===== src/rtl/if_pkg.sv =====
// Shared types and constants for the instruction fetch queue.
// IFQ_PREDECODE_EN adds a control-flow flag to every queue entry.
package if_pkg;

  localparam logic [6:0] OPC_JAL    = 7'b1101111;
  localparam logic [6:0] OPC_JALR   = 7'b1100111;
  localparam logic [6:0] OPC_BRANCH = 7'b1100011;

  typedef enum logic [0:0] {
    RUN   = 1'b0,
    DRAIN = 1'b1
  } ifq_state_e;

  typedef struct packed {
    logic [31:0] pc;
    logic [31:0] instr;
`ifdef IFQ_PREDECODE_EN
    logic        is_ctrl;
`endif
  } ifq_entry_t;

  function automatic logic is_ctrl_f(input logic [31:0] instr);
    logic [6:0] opc_s;
    logic       hit_s;
    opc_s = instr[6:0];
    case (opc_s)
      OPC_JAL, OPC_JALR, OPC_BRANCH: hit_s = 1'b1;
      default:                       hit_s = 1'b0;
    endcase
    return hit_s;
  endfunction

endpackage


===== src/rtl/if_fetch_fifo.sv =====
// DEPTH-entry synchronous FIFO of fetch entries; clear wins over push/pop.
// The head entry is read straight out of the storage registers.
module if_fetch_fifo import if_pkg::*; #(
  parameter int  DEPTH   = 4,
  parameter type entry_t = ifq_entry_t,
  parameter int  CW      = $clog2(DEPTH + 1)
) (
  input  logic          clk,
  input  logic          rst_n,
  input  logic          push,
  input  logic          pop,
  input  logic          clear,
  input  entry_t        wdata,
  output entry_t        rdata,
  output logic [CW-1:0] count
);

  localparam int PW = $clog2(DEPTH);

  entry_t        mem_r [DEPTH];
  logic [PW-1:0] rd_ptr_r;
  logic [PW-1:0] wr_ptr_r;
  logic [CW-1:0] count_r;
  logic          do_push_s;
  logic          do_pop_s;

  // guard against popping empty or pushing into a full queue
  always_comb begin
    do_pop_s  = pop && (count_r != '0);
    do_push_s = push && ((count_r != CW'(DEPTH)) || do_pop_s);
  end

  // storage, pointers and fill level
  always_ff @(posedge clk or negedge rst_n) begin
    if (!rst_n) begin
      for (int i = 0; i < DEPTH; i++) mem_r[i] <= '0;
      rd_ptr_r <= '0;
      wr_ptr_r <= '0;
      count_r  <= '0;
    end else if (clear) begin
      rd_ptr_r <= '0;
      wr_ptr_r <= '0;
      count_r  <= '0;
    end else begin
      if (do_push_s) begin
        mem_r[wr_ptr_r] <= wdata;
        wr_ptr_r        <= wr_ptr_r + PW'(1);
      end
      if (do_pop_s) rd_ptr_r <= rd_ptr_r + PW'(1);
      count_r <= count_r + CW'(do_push_s) - CW'(do_pop_s);
    end
  end

  assign rdata = mem_r[rd_ptr_r];
  assign count = count_r;

endmodule


===== src/rtl/if_fetch_queue.sv =====
// Prefetching fetch stage: req/gnt/rvalid memory port, DEPTH-entry queue to decode.
// IFQ_PREDECODE_EN stores a control-flow flag per entry and drives o_is_ctrl.
module if_fetch_queue import if_pkg::*; #(
  parameter int              XLEN      = 32,
  parameter int              DEPTH     = 4,
  parameter int              MAX_OUTST = 2,
  parameter logic [XLEN-1:0] RESET_PC  = '0
) (
  input  logic            i_clk,
  input  logic            i_rst_n,
  output logic            o_mem_req,
  output logic [XLEN-1:0] o_mem_addr,
  input  logic            i_mem_gnt,
  input  logic            i_mem_rvalid,
  input  logic [31:0]     i_mem_rdata,
  output logic            o_instr_valid,
  output logic [31:0]     o_instr,
  output logic [XLEN-1:0] o_pc,
  input  logic            i_instr_ready,
  input  logic            i_redirect,
  input  logic [XLEN-1:0] i_redirect_pc,
  output logic            o_is_ctrl
);

  localparam int CW = $clog2(DEPTH + 1);

  typedef struct packed {
    logic [XLEN-1:0] pc;
    logic [31:0]     instr;
`ifdef IFQ_PREDECODE_EN
    logic            is_ctrl;
`endif
  } entry_t;

  ifq_state_e      state_r, state_nxt_s;
  logic [XLEN-1:0] fetch_pc_r, resp_pc_r, target_s;
  logic [CW-1:0]   outst_r, outst_nxt_s, discard_r, discard_nxt_s, count_s;
  logic [CW:0]     credit_s;
  logic            mem_req_s, fire_s, rv_ok_s, push_s, pop_s, instr_valid_s;
  entry_t          wr_entry_s, head_s;

  // handshake qualification and in-flight / discard bookkeeping
  always_comb begin
    target_s      = i_redirect_pc & ~XLEN'(3);
    instr_valid_s = (count_s != '0);
    credit_s      = {1'b0, count_s} + {1'b0, outst_r};
    fire_s        = mem_req_s && i_mem_gnt;
    rv_ok_s       = i_mem_rvalid && (outst_r != '0);
    push_s        = rv_ok_s && (discard_r == '0) && !i_redirect;
    pop_s         = instr_valid_s && i_instr_ready && !i_redirect;
    case ({fire_s, rv_ok_s})
      2'b10:   outst_nxt_s = outst_r + CW'(1);
      2'b01:   outst_nxt_s = outst_r - CW'(1);
      default: outst_nxt_s = outst_r;
    endcase
    // reads still outstanding after a redirect belong to the old path
    if (i_redirect) begin
      discard_nxt_s = outst_nxt_s;
    end else if (rv_ok_s && (discard_r != '0)) begin
      discard_nxt_s = discard_r - CW'(1);
    end else begin
      discard_nxt_s = discard_r;
    end
  end

  // FSM state register
  always_ff @(posedge i_clk or negedge i_rst_n) begin
    if (!i_rst_n) state_r <= RUN;
    else          state_r <= state_nxt_s;
  end

  // FSM next-state logic
  always_comb begin
    state_nxt_s = state_r;
    if (i_redirect) begin
      state_nxt_s = (outst_nxt_s != '0) ? DRAIN : RUN;
    end else begin
      case (state_r)
        RUN:     state_nxt_s = RUN;
        DRAIN:   state_nxt_s = (discard_nxt_s == '0) ? RUN : DRAIN;
        default: state_nxt_s = RUN;
      endcase
    end
  end

  // FSM output: request only with a free queue slot reserved per read
  always_comb begin
    mem_req_s = i_rst_n && (state_r == RUN) && (outst_r < CW'(MAX_OUTST)) &&
                (credit_s < (CW + 1)'(DEPTH)) && !i_redirect;
  end

  // fetch/response PCs and counters
  always_ff @(posedge i_clk or negedge i_rst_n) begin
    if (!i_rst_n) begin
      fetch_pc_r <= RESET_PC;
      resp_pc_r  <= RESET_PC;
      outst_r    <= '0;
      discard_r  <= '0;
    end else begin
      outst_r   <= outst_nxt_s;
      discard_r <= discard_nxt_s;
      if (i_redirect) begin
        fetch_pc_r <= target_s;
        resp_pc_r  <= target_s;
      end else begin
        if (fire_s) fetch_pc_r <= fetch_pc_r + XLEN'(4);
        if (push_s) resp_pc_r  <= resp_pc_r + XLEN'(4);
      end
    end
  end

  // entry written on each accepted response
  always_comb begin
    wr_entry_s.pc    = resp_pc_r;
    wr_entry_s.instr = i_mem_rdata;
`ifdef IFQ_PREDECODE_EN
    wr_entry_s.is_ctrl = is_ctrl_f(i_mem_rdata);
`endif
  end

  if_fetch_fifo #(
    .DEPTH   (DEPTH),
    .entry_t (entry_t),
    .CW      (CW)
  ) u_fifo (
    .clk   (i_clk),
    .rst_n (i_rst_n),
    .push  (push_s),
    .pop   (pop_s),
    .clear (i_redirect),
    .wdata (wr_entry_s),
    .rdata (head_s),
    .count (count_s)
  );

  assign o_mem_req     = mem_req_s;
  assign o_mem_addr    = fetch_pc_r;
  assign o_instr_valid = instr_valid_s;
  assign o_instr       = head_s.instr;
  assign o_pc          = head_s.pc;
`ifdef IFQ_PREDECODE_EN
  assign o_is_ctrl     = head_s.is_ctrl & instr_valid_s;
`else
  assign o_is_ctrl     = 1'b0;
`endif

endmodule

===== config.mk =====
export PLATFORM = ihp-sg13g2
export DESIGN_NAME = if_fetch_queue
export DESIGN_NICKNAME = d
export VERILOG_FILES = /design/src/rtl/if_pkg.sv /design/src/rtl/if_fetch_fifo.sv /design/src/rtl/if_fetch_queue.sv
export SDC_FILE = /design/constraint.sdc
export NUM_CORES = 1
export LEC_CHECK = 0
export BUFFER_PORTS_ARGS = -buffer_cell sg13g2_buf_2
export CORE_ASPECT_RATIO = 0.7
export CORE_MARGIN = 20
export CORE_UTILIZATION = 58
export DETAILED_ROUTE_END_ITERATION = 8
export GPL_ROUTABILITY_DRIVEN = 0
export HOLD_SLACK_MARGIN = 0.12
export PLACE_DENSITY_LB_ADDON = 0.2
export SYNTH_ARGS = -nofsm -noshare
export SYNTH_HDL_FRONTEND = slang
export SYNTH_SLANG_ARGS = --single-unit

===== constraint.sdc =====
create_clock -name i_clk -period 1.8 [get_ports i_clk]
set_input_delay 0.09 -clock i_clk [delete_from_list [all_inputs] [get_ports i_clk]]
set_output_delay 0.09 -clock i_clk [all_outputs]
set_load 0.01 [all_outputs]

# Word level (Yosys, flattened, before mapping)
# Cells that the tools add are included.
# totals
ff_bits,334
output_inout_bits,99
wordCells,87
# op_classes
add_sub_neg,10
magnitude_cmp,5
n_eq_ne,3
muxes,22
bitwise,4
reduce_logical,27
# ops
cell,n
bitwise mux 256 bit,1
2-to-1 mux 64 bit,3
binary-select mux 64 bit (select 2 bit),1
demux 64 bit (select 2 bit),1
2-to-1 mux 32 bit,4
adder 32 x 3 -> 32 bit (second input constant),2
logical AND 1 bit,14
nonzero test 3 bit,4
2-to-1 mux 3 bit,3
2-to-1 mux 2 bit,4
nonzero test 2 bit,4
>= comparator 3 bit (second input constant),2
zero test 3 bit,2
inverter 2 -> 3 bit,2
one-hot mux 3 bit (2 select lines),1
subtractor 3 x 1 -> 3 bit (second input constant),2
adder 2 x 1 -> 2 bit (second input constant),2
adder 3 x 3 -> 4 bit,1
less-than comparator 4 x 3 -> 1 bit (second input constant),1
adder 3 x 1 -> 3 bit,1
adder 3 x 1 -> 3 bit (second input constant),1
less-than comparator 3 x 1 -> 1 bit (second input constant),1
less-than comparator 3 x 2 -> 1 bit (second input constant),1
2-to-1 mux 1 bit,3
other kinds (9),10

# Longest topological paths before layout
# Gate-level depths: netlist (run 1).
# depth
depth_word,13
depth_mapped,9
mapped_depth_nobuf,5

# Modules after synthesis
# From an unflattened synthesis (run 1), not the netlist that was laid out.
# hier_totals
hier_cells,1128
area_unflattened_um2,28670.9
# modules_own_cells
module,instances,cells_per_inst,area_each_um2,seq_area_each_um2
if_fetch_fifo,1,676,21384.5,12884.1
if_fetch_queue,1,452,7286.4,3282.2

# Worst setup path before layout (run 1)
# OpenSTA, ideal clock, no wires.
# synth_timing
kind,reg-to-reg
start,reg outst_r[0]
end,reg u_fifo.mem_r[162] (netlist name)
setup_ps,122
arrival_ps,1206
slack_ps,471
path_stages_with_launch,10
n_path_buf,4
path_cell_list,dfrbpq_1 > buf_4 > nor3_2 > nor4_2 > buf_4 > nand2_2 > nor4_2 > buf_4 > buf_4 > mux2_1
# synth_between
elab_chain_cells,6
# synth_rtl
item,line_no,text
from (decl),if_fetch_queue.sv:37,"logic [CW-1:0] outst_r, outst_nxt_s, discard_r, discard_nxt_s, count_s;"
from (signal assigned),if_fetch_queue.sv:100,outst_r <= outst_nxt_s;
nonzero test 3 bit,if_fetch_queue.sv:48,rv_ok_s = i_mem_rvalid && (outst_r != '0);
logical AND 1 bit,if_fetch_queue.sv:48,
logical AND 1 bit (2 in series),if_fetch_queue.sv:49,push_s = rv_ok_s && (discard_r == '0) && !i_redirect;
logical AND 1 bit,if_fetch_fifo.sv:30,do_push_s = push && ((count_r != CW'(DEPTH)) || do_pop_s);
AND reduction 2 bit (no source line),--,
"to (signal, indexed assignment)",if_fetch_fifo.sv:46,mem_r[wr_ptr_r] <= wdata;
to (decl),if_fetch_fifo.sv:20,entry_t mem_r [DEPTH];
# No other way between the ends.
# A chain may end at the register's enable or synchronous reset.

# Final worst setup path (run 1)
# layout_timing
start,in i_mem_rvalid
end,reg u_fifo.mem_r[229] (netlist name)
# layout_between
elab_chain_cells,5
# layout_rtl
item,line_no,text
from (decl),if_fetch_queue.sv:14,"input logic i_mem_rvalid,"
logical AND 1 bit,if_fetch_queue.sv:48,
logical AND 1 bit (2 in series),if_fetch_queue.sv:49,
logical AND 1 bit,if_fetch_fifo.sv:30,
AND reduction 2 bit (no source line),--,
# No other way between the ends.

==> flow_summary.yaml, run 1 <==
routing:
  routed_wl_mm: 51.4
  post_drt_via_cell_ratio: 6.69
  drc: 0
  first_pass_iters: 4
  routed-via-count: 10000
  drtIter0Drc: 346
  detail_route.wl_per_cell_um: 34.3
  drt.antenna.violating_nets: 0
critical_path:
  r2r-start: "outst_r[0]$_DFF_PN0_"
  cpPeakStageDelay_ps: 350
  r2r_cells: 8
  crit_path_start_kind: "input pin"
  cp_common_cell: "buf_2"
  critPathCaptureType: "register"
  critPathKind: "input pin to register"
  reg2reg_to: "u_fifo.mem_r[229]$_DFFE_PN0P_"
  r2r_slack_ps: 130
  worstPathRequired_ps: 2000
  crit_path_max_fanout: 8
  path_cells: "dlygate4sd3_1 > buf_2 > inv_1 > nor4_2 > nand2_2 > nor4_2 > buf_2 > buf_2 > buf_2 > mux2_1"
  cpMaxStageDelayCell: "dlygate4sd3_1"
  cp.arrival_ps: 1870
synthesis:
  synth_cell_types: 35
  ys_ff_latch: 322
  ys.flop_type: "dfrbpq_1"
  yosysWarnings: 1
  yosysSeqAreaShare_pct: 55.8
  synthesis.area_um2: 28300
  postSynthCellCount: 1149
  syn_area_per_cell_um2: 24.6
worst_hold_path:
  hp-start: "i_redirect"
  hold_path.class: "input pin to register"
  whs_endpoint: "discard_r[0]$_DFF_PN0_"
  hold_path_depth: 4
floorplanning:
  ios: 169
  initial_core_util_pct: 59.1
  nWellTaps: 0
  chipHeight_um: 225
  row_count: 48
  die_area_um2: 68300
  core_um2: 47800
  die_w_um: 304
finish:
  fill_cells: 1955
  n_antenna_cell: 0
  finalNetCount: 1561
  area_growth_pct: 17.6
  multi_input_area_um2: 10900
  fin_util_pct: 69.5
  seq_area_um2: 15800
  drive_gt1_share_pct: 18.0
timing:
  grt_setup_unrepaired: "false"
  drv_fanout: 0
  slew_headroom_pct: 85.9
  skew_ps: 6.85
  finalHoldViolCount: 0
  worst_slew_pin_slew_ps: 354
  fmax_ghz: 0.599
  fin_tns_setup_ps: 0
  setup_viol: 0
  period_share_pct: 92.8
  layout_min_cycle_time_ps: 1670
  slew_violations: 0
placement:
  port_buffers: 161
  hpwlAfterDp_mm: 38.2
power_and_ir_drop:
  powerDensity_nw_per_um2: 693
  p_leak_nw: 1190
  ir_drop_mv: 7.37
clock_network:
  htreeDepth: 3
  clock_sinks: 322
  clk_latency_ps: 320
  cts_resized: 0
  cts-root-buf: "buf_8"
  cts.clk_slew.worst_paths_ps: 30
  cts_buffers: 50
  cts_buffer_depth: 3
  cts_tree: "built"
job:
  cap_viol_max_count: 0
global_route:
  grt_pass1_vias: 11000
  grt_max_degree: 9
  antenna_found_initial: 0
  grt_pass1_wl_mm: 79.5
  grt_util_all_layers_pct: 9.69
  grt_remaining_overflow: 0
outcome:
  outcome: "finished clean"
==> sequential cells by signal (all words and copies together) (netlist names), 2 cells and up <==
register / flops
u_fifo.mem_r: 248
o_mem_addr: 30
resp_pc_r: 30
discard_r: 3
outst_r: 3
u_fifo.count: 3
u_fifo.rd_ptr_r: 2
u_fifo.wr_ptr_r: 2
==> Yosys cell counts (all sizes together) (7+ instances only) <==
master / count / area (um2)
dfrbpq: 322 / 15800
mux2: 265 / 4810
buf: 116 / 1490
mux4: 62 / 2360
nand2: 43 / 319
nand3: 42 / 381
o21ai: 38 / 345
nand4: 37 / 403
nor2: 28 / 203
inv: 25 / 136
xor2: 20 / 290
xnor2: 19 / 276
a21oi: 17 / 154
and2: 15 / 136
nor2b: 14 / 127
a22oi: 13 / 141
and4: 12 / 174
nor3: 10 / 105
nor4: 9 / 142
nand2b: 8 / 72.6
and3: 7 / 88.9
==> final cells by class <==
type	count	share of cell area, %
inverters	25	0.409
flip-flops and latches	322	47.4
tie cells	5	0.109
repair buffers	402	12.0
clock buffers	58	7.32
multi-input cells	685	32.7
==> cell families after synthesis <==
kind of cell | after synthesis | share of synthesized area, %
compound gates | 77 | 2.69
flops | 322 | 55.8
other cells | 1 | 0.0257
mux | 327 | 25.4
buf+inv | 141 | 5.76
xor+xnor | 39 | 2.00
simple gates | 242 | 8.37
==> per-stage QoR <==
stage	setup WS (ps)	std cells	power, mW	cell area, um2	hold WS (ps)
2_1_floorplan	471	1153	15.1	28300	176
3_3_place_gp	155	1372	16.5	29700	279
3_5_place_dp	108	1372	16.6	29700	281
4_1_cts	83.7	1495	23.1	33200	125
5_1_grt	21.2	1497	23.8	33200	177
6_report	130	1497	23.0	33200	194
==> routing by layer <==
layer / global-route usage [%] / wire length (um)
Metal5: 0 / 0
Metal4: 0.0375 / 675
Metal2: 23.4 / 27300
Metal3: 16.1 / 23400
==> critical path, delay by kind of cell <==
family | cells | cell delay (ps)
AND/OR/NAND/NOR | 3 | 610
buffers and inverters | 6 | 1000
multiplexers | 1 | 170
==> report_power, final <==
part	switching [mW]	internal, mW
Clock	2.11	4.30
Sequential	0.660	11.8
Combinational	1.65	2.54
Total	4.42	18.6
==> how the worst max path moves through the flow <==
| stage | start | to | slack (ps) | cells after the start |
|---|---|---|---|---|
| 2_1_floorplan | outst_r[0]$_DFF_PN0_ | u_fifo.mem_r[162]$_DFFE_PN0P_ | 470 | 9 |
| 3_3_place_gp | outst_r[0]$_DFF_PN0_ | u_fifo.mem_r[247]$_DFFE_PN0P_ | 150 | 7 |
| 3_5_place_dp | outst_r[0]$_DFF_PN0_ | u_fifo.mem_r[249]$_DFFE_PN0P_ | 110 | 7 |
| 4_1_cts | outst_r[0]$_DFF_PN0_ | u_fifo.mem_r[249]$_DFFE_PN0P_ | 80 | 7 |
| 5_1_grt | outst_r[0]$_DFF_PN0_ | u_fifo.mem_r[229]$_DFFE_PN0P_ | 20 | 8 |
| 6_report | i_mem_rvalid | u_fifo.mem_r[229]$_DFFE_PN0P_ | 130 | 10 |
==> cell usage in the layout, fill, tap and decap left out, types with 12 or more instances in the layout <==
master	n
dfrbpq_1	322
mux2_1	265
buf_2	188
buf_1	132
dlygate4sd3_1	66
mux4_1	62
buf_16	49
nand3_1	42
nand2_1	41
o21ai_1	38
nand4_1	37
nor2_1	28
inv_1	25
xor2_1	20
xnor2_1	19
a21oi_1	17
and2_1	15
nor2b_1	14
a22oi_1	13
buf_4	13
and4_1	12
buf_8	12
==> timing repair <==
item / CTS / global route
hold buffers: 65 / 1
hold endpoints to repair: 198 / 1
setup endpoints to repair: 0 / 6
setup buffers: 0 / 1
No activity file was read; power rests on OpenSTA's default activity.
==> run 2, diff against run 1 <==
Settings changed: SETUP_SLACK_MARGIN from default to 0.15.
==> flow_summary.yaml, run 2 (synthesized netlist as in run 1, its figures left out) <==
finish:
  finalNetCount: 1566
  final_cell_mix: "321 x dfrbpq_1, 265 x mux2_1, 184 x buf_2"
  drive_gt1_share_pct: 18.4
  mostFrequentLayoutCell: "dfrbpq_1"
  area_growth_pct: 17.9
  n_antenna_cell: 0
  finalNonFillerCells: 1502
  largest_reg_flops: 248
  fin_util_pct: 69.7
  top_register: "u_fifo.mem_r"
clock_network:
  cts_buffer_depth: 3
  cts_buffers: 50
  cts-root-buf: "buf_8"
  clock_sinks: 322
  clk_latency_ps: 320
  htreeDepth: 3
  cts_tree: "built"
  cts.clk_slew.worst_paths_ps: 30
routing:
  drtIter0Drc: 390
  drt.antenna.violating_nets: 0
  detail_route.wl_per_cell_um: 34.2
  drc: 0
  routed_wl_mm: 51.4
  post_drt_via_cell_ratio: 6.71
  first_pass_iters: 4
  routed-via-count: 10100
critical_path:
  cp-endpoint: "u_fifo.mem_r[83]$_DFFE_PN0P_"
  worstPathRequired_ps: 2000
  cpMaxStageDelayCell: "or4_2"
  cp.arrival_ps: 1780
  path_cells: "or2_1 > nor4_2 > nand2_2 > buf_4 > or4_2 > buf_8 > buf_2 > mux2_1"
  cpPeakStageDelay_ps: 290
  r2r_cells: 8
  reg2reg_to: "u_fifo.mem_r[83]$_DFFE_PN0P_"
  crit_cells: 8
  crit_path_max_fanout: 8
  critPathBufInv: 3
  critical_path.top_delay_family: "simple AND/OR/NAND/NOR gates"
  r2r-start: "discard_r[1]$_DFF_PN0_"
  crit_path_start: "discard_r[1]$_DFF_PN0_"
  r2r_slack_ps: 210
  critPathCaptureType: "register"
  crit_path_start_kind: "register"
  critPathKind: "register to register"
job:
  cap_viol_max_count: 0
floorplanning:
  core_um2: 47800
  initial_core_util_pct: 59.1
  die_area_um2: 68300
  chipHeight_um: 225
  row_count: 48
  die_w_um: 304
  nWellTaps: 0
  ios: 169
global_route:
  grt_util_all_layers_pct: 9.70
  grt_remaining_overflow: 0
  antenna_found_initial: 0
  grt_max_degree: 9
  grt_pass1_vias: 11000
  grt_pass1_wl_mm: 79.6
worst_hold_path:
  hold_path.class: "input pin to register"
placement:
  port_buffers: 161
  hpwlAfterDp_mm: 38.2
  dp.cells: 1372
timing:
  layout_min_cycle_time_ps: 1590
  period_share_pct: 88.2
  grt_setup_unrepaired: "true"
  skew_ps: 7.78
  slew_headroom_pct: 85.6
  setup_viol: 0
  drv_fanout: 0
  fmax_ghz: 0.630
  finalHoldViolCount: 0
  fin_hold_ws_ps: 194
  worst_slew_pin_slew_ps: 360
  slew_violations: 0
  fin_tns_setup_ps: 0
power_and_ir_drop:
  powerDensity_nw_per_um2: 692
  ir_drop_mv: 12.9
  p_leak_nw: 1190
outcome:
  outcome: "finished clean"
-- run 2: what timing repair did --
action                     in CTS  in global routing
hold endpoints to repair      198                  1
setup buffers                   3                  3
gates resized for setup         1                 10
setup endpoints to repair      28                178
pin swaps                       2                  3
hold buffers                   65                  1
-- run 2: layer usage --
layer   up-vias  wire [um]  track usage [%]
Metal1     5187          -                -
Metal5        -          1                0
Metal2     4754      27300             23.4
Metal4        2        703           0.0375
Metal3      134      23500             16.1
-- run 2: area by class of cell --
type	count	area [um2]
Sequential cell	322	15800
Fill cell	1943	14500
Multi-Input combinational cell	685	10900
Timing Repair Buffer	407	4090
Clock buffer	58	2430
Inverter	25	136
Tie cell	5	36.3
-- run 2: report_power, final --
group	switching (mW)	total, mW	internal, mW
registers	0.664	12.5	11.8
clock network	2.11	6.41	4.30
logic	1.65	4.20	2.55
total	4.43	23.1	18.6
-- run 2: worst reg2reg max path: cells and delay by family, from the launching register on --
family | cells | stage delay (ps)
flops | 1 | 200
buf+inv | 3 | 370
mux | 1 | 160
simple gates | 4 | 750
-- run 2: how the worst min path moves through the flow --
stage,start,endpoint,slack [ps],depth (start not counted)
6_report,i_redirect,discard_r[0]$_DFF_PN0_,190,4
3_3_place_gp,i_redirect_pc[23],resp_pc_r[23]$_DFFE_PN0P_,280,3
5_1_grt,i_redirect,discard_r[0]$_DFF_PN0_,180,4
4_1_cts,i_rst_n,u_fifo.mem_r[195]$_DFFE_PN0P_,130,2
3_5_place_dp,i_redirect_pc[23],resp_pc_r[23]$_DFFE_PN0P_,280,3
2_1_floorplan,i_mem_rvalid,outst_r[2]$_DFF_PN0_,180,1
-- run 2: stage by stage --
step | power, mW | cell area [um2] | setup slack, ps
floorplan | 15.1 | 28300 | 471
global placement | 16.5 | 29700 | 155
detailed placement | 16.6 | 29700 | 108
CTS | 23.1 | 33200 | 165
global route | 23.8 | 33300 | 132
finish | 23.1 | 33300 | 212
==> run 3, diff against run 2 <==
Settings changed: SYNTH_HIERARCHICAL from default to 1.
==> flow_summary.yaml, run 3 <==
clock_network:
  htreeDepth: 3
  cts-root-buf: "buf_8"
  clk_latency_ps: 320
  cts.clk_slew.worst_paths_ps: 30
  cts_buffers: 51
  cts_tree: "built"
  cts_buffer_depth: 3
  clock_sinks: 330
timing:
  skew_ps: 9.71
  period_share_pct: 86.5
  fin_tns_setup_ps: 0
  layout_min_cycle_time_ps: 1560
  setup_viol: 0
  slew_violations: 0
  grt_setup_unrepaired: "false"
  fin_hold_ws_ps: 173
  drv_fanout: 0
  worst_slew_pin_slew_ps: 429
  finalHoldViolCount: 0
  fmax_ghz: 0.642
  slew_headroom_pct: 82.9
routing:
  drt.antenna.violating_nets: 0
  detail_route.wl_per_cell_um: 34.7
  drc: 0
  drtIter0Drc: 516
  first_pass_iters: 4
  post_drt_via_cell_ratio: 6.75
  routed_wl_mm: 53.3
  routed-via-count: 10400
finish:
  final_cell_mix: "329 x dfrbpq_1, 280 x mux2_1, 193 x buf_2"
  largest_reg_flops: 256
  drive_gt1_share_pct: 18.3
  n_antenna_cell: 0
  fill_cells: 1892
  mostFrequentLayoutCell: "dfrbpq_1"
  finalNetCount: 1602
  top_register: "u_fifo/mem_r"
  seq_area_um2: 16200
  area_growth_pct: 19.2
  multi_input_area_um2: 11100
floorplanning:
  ios: 169
  row_count: 48
  chipHeight_um: 226
  die_area_um2: 69100
  die_w_um: 306
  initial_core_util_pct: 59.5
  core_um2: 48200
  nWellTaps: 0
critical_path:
  r2r_cells: 8
  cp_common_cell: "buf_2"
  cpMaxStageDelayCell: "dlygate4sd3_1"
  critical_path.top_delay_family: "buffers and inverters"
  crit_path_start: "i_redirect"
  critPathKind: "input pin to register"
  cpPeakStageDelay_ps: 370
  worstPathRequired_ps: 2000
  r2r_slack_ps: 260
  path_cells: "dlygate4sd3_1 > buf_2 > inv_1 > and3_1 > nor2b_1 > a21oi_2 > nand4_1 > buf_4 > buf_2 > mux2_1"
  crit_path_max_fanout: 8
  cp.arrival_ps: 1750
  r2r-start: "u_fifo/count[2]$_DFF_PN0_"
  reg2reg_to: "o_mem_addr[11]$_DFFE_PN0P_"
  critPathBufInv: 5
  crit_path_start_kind: "input pin"
  critPathCaptureType: "register"
worst_hold_path:
  hold_path.class: "input pin to register"
  whs_endpoint: "resp_pc_r[4]$_DFFE_PN0P_"
  hp-start: "i_mem_rvalid"
  hold_path_depth: 5
placement:
  port_buffers: 163
  hpwlAfterDp_mm: 39.8
global_route:
  grt_max_degree: 9
  grt_pass1_vias: 11400
  grt_pass1_wl_mm: 82.0
  antenna_found_initial: 0
  grt_remaining_overflow: 0
  grt_util_all_layers_pct: 9.95
synthesis:
  synthesis.area_um2: 28700
  yosysSeqAreaShare_pct: 56.4
  ys_ff_latch: 330
  postSynthCellCount: 1128
  synth_top_area_share_pct: 56.4
  yosysWarnings: 4
  synth_common_cells: "330 x dfrbpq_1, 280 x mux2_1, 64 x mux4_1"
  yosysMostFrequentCell: "dfrbpq_1"
  synth_cell_types: 37
  yosys-top-cells-area: "dfrbpq_1 56%, mux2_1 18%, mux4_1 8.5%"
  ys.flop_type: "dfrbpq_1"
  syn_area_per_cell_um2: 25.4
  synth_top_area_cell: "dfrbpq_1"
power_and_ir_drop:
  ir_drop_mv: 8.50
  p_leak_nw: 1170
  powerDensity_nw_per_um2: 596
outcome:
  outcome: "finished clean"
job:
  cap_viol_max_count: 0
run 3: cell count changes after synthesis, sizes merged, moves of 8 or more:
| cell | before | now |
|---|---|---|
| nand2 | 43 | 55 |
| xnor2 | 19 | 28 |
| mux2 | 265 | 281 |
| nand3 | 42 | 32 |
| nor4 | 9 | 23 |
| buf | 116 | 84 |
| dfrbpq | 322 | 330 |
| nor2 | 28 | 18 |
| nand4 | 37 | 28 |
run 3: kinds of logic (layout without fill, tap and decap cells):
family          count (synthesis)  count (layout)  share of synthesized area (%)
compound gates                 64              64                           2.16
flops                         330             330                           56.4
buf+inv                       104             503                           4.77
other cells                     1              11                         0.0253
mux                           345             345                           26.3
simple gates                  240             240                           8.14
xor+xnor                       44              44                           2.23
run 3: power breakdown:
group / internal, mW / switching (mW) / total (mW)
logic: 1.44 / 0.962 / 2.40
registers: 11.1 / 0.392 / 11.5
clock network: 4.30 / 2.15 / 6.45
total: 16.8 / 3.50 / 20.4
run 3: worst max path at each step:
stage	to	slack (ps)	cells after the start
finish	u_fifo/mem_r[11]$_DFFE_PN0P_	240	10
global route	u_fifo/mem_r[11]$_DFFE_PN0P_	140	9
CTS	o_pc[30]	160	4
detailed placement	u_fifo/mem_r[106]$_DFFE_PN0P_	70	9
global placement	u_fifo/mem_r[105]$_DFFE_PN0P_	130	9
floorplan	u_fifo/mem_r[10]$_DFFE_PN0P_	170	12
run 3: timing repair:
action | 4_1_cts | 5_1_grt
setup buffers | 1 | 12
gates resized for setup | 2 | 13
setup endpoints to repair | 64 | 170
hold buffers | 66 | 0
endpoints found under the hold margin | 194 | 0
pin swaps | 1 | 4
run 3: final cells by class:
type	instances	area share (%)
inverters	20	0.319
repair buffers	425	12.4
clock buffers	58	7.13
multi-input cells	693	32.6
tie cells	11	0.234
flip-flops and latches	330	47.3
run 3: tightest hold or removal path, cell delays in order:
cell	delay, ps
buf_2	70
nand2b_1	80
nor4_1	90
xnor2_1	80
o21ai_1	50
run 3: per-layer routing:
metal / GRT usage, % / wire, um / up-vias
Metal1: - / - / 5271
Metal3: 17.2 / 25400 / 190
Metal4: 0.180 / 1100 / 4
Metal5: 0 / 8 / -
Metal2: 23.0 / 26800 / 4916
run 3: stage by stage:
step                      area (um2)  total power [mW]  worst slack, ps  instances  util [%]
final                          34200              20.4              243       1537      70.9
after global routing           34200              20.9              144       1537      70.9
after CTS                      34000              20.4              160       1525      70.7
after detailed placement       30500              13.9             71.1       1400      63.3
after global placement         30500              13.9              127       1400      63.3
after floorplan                28700              12.8              173       1138         -
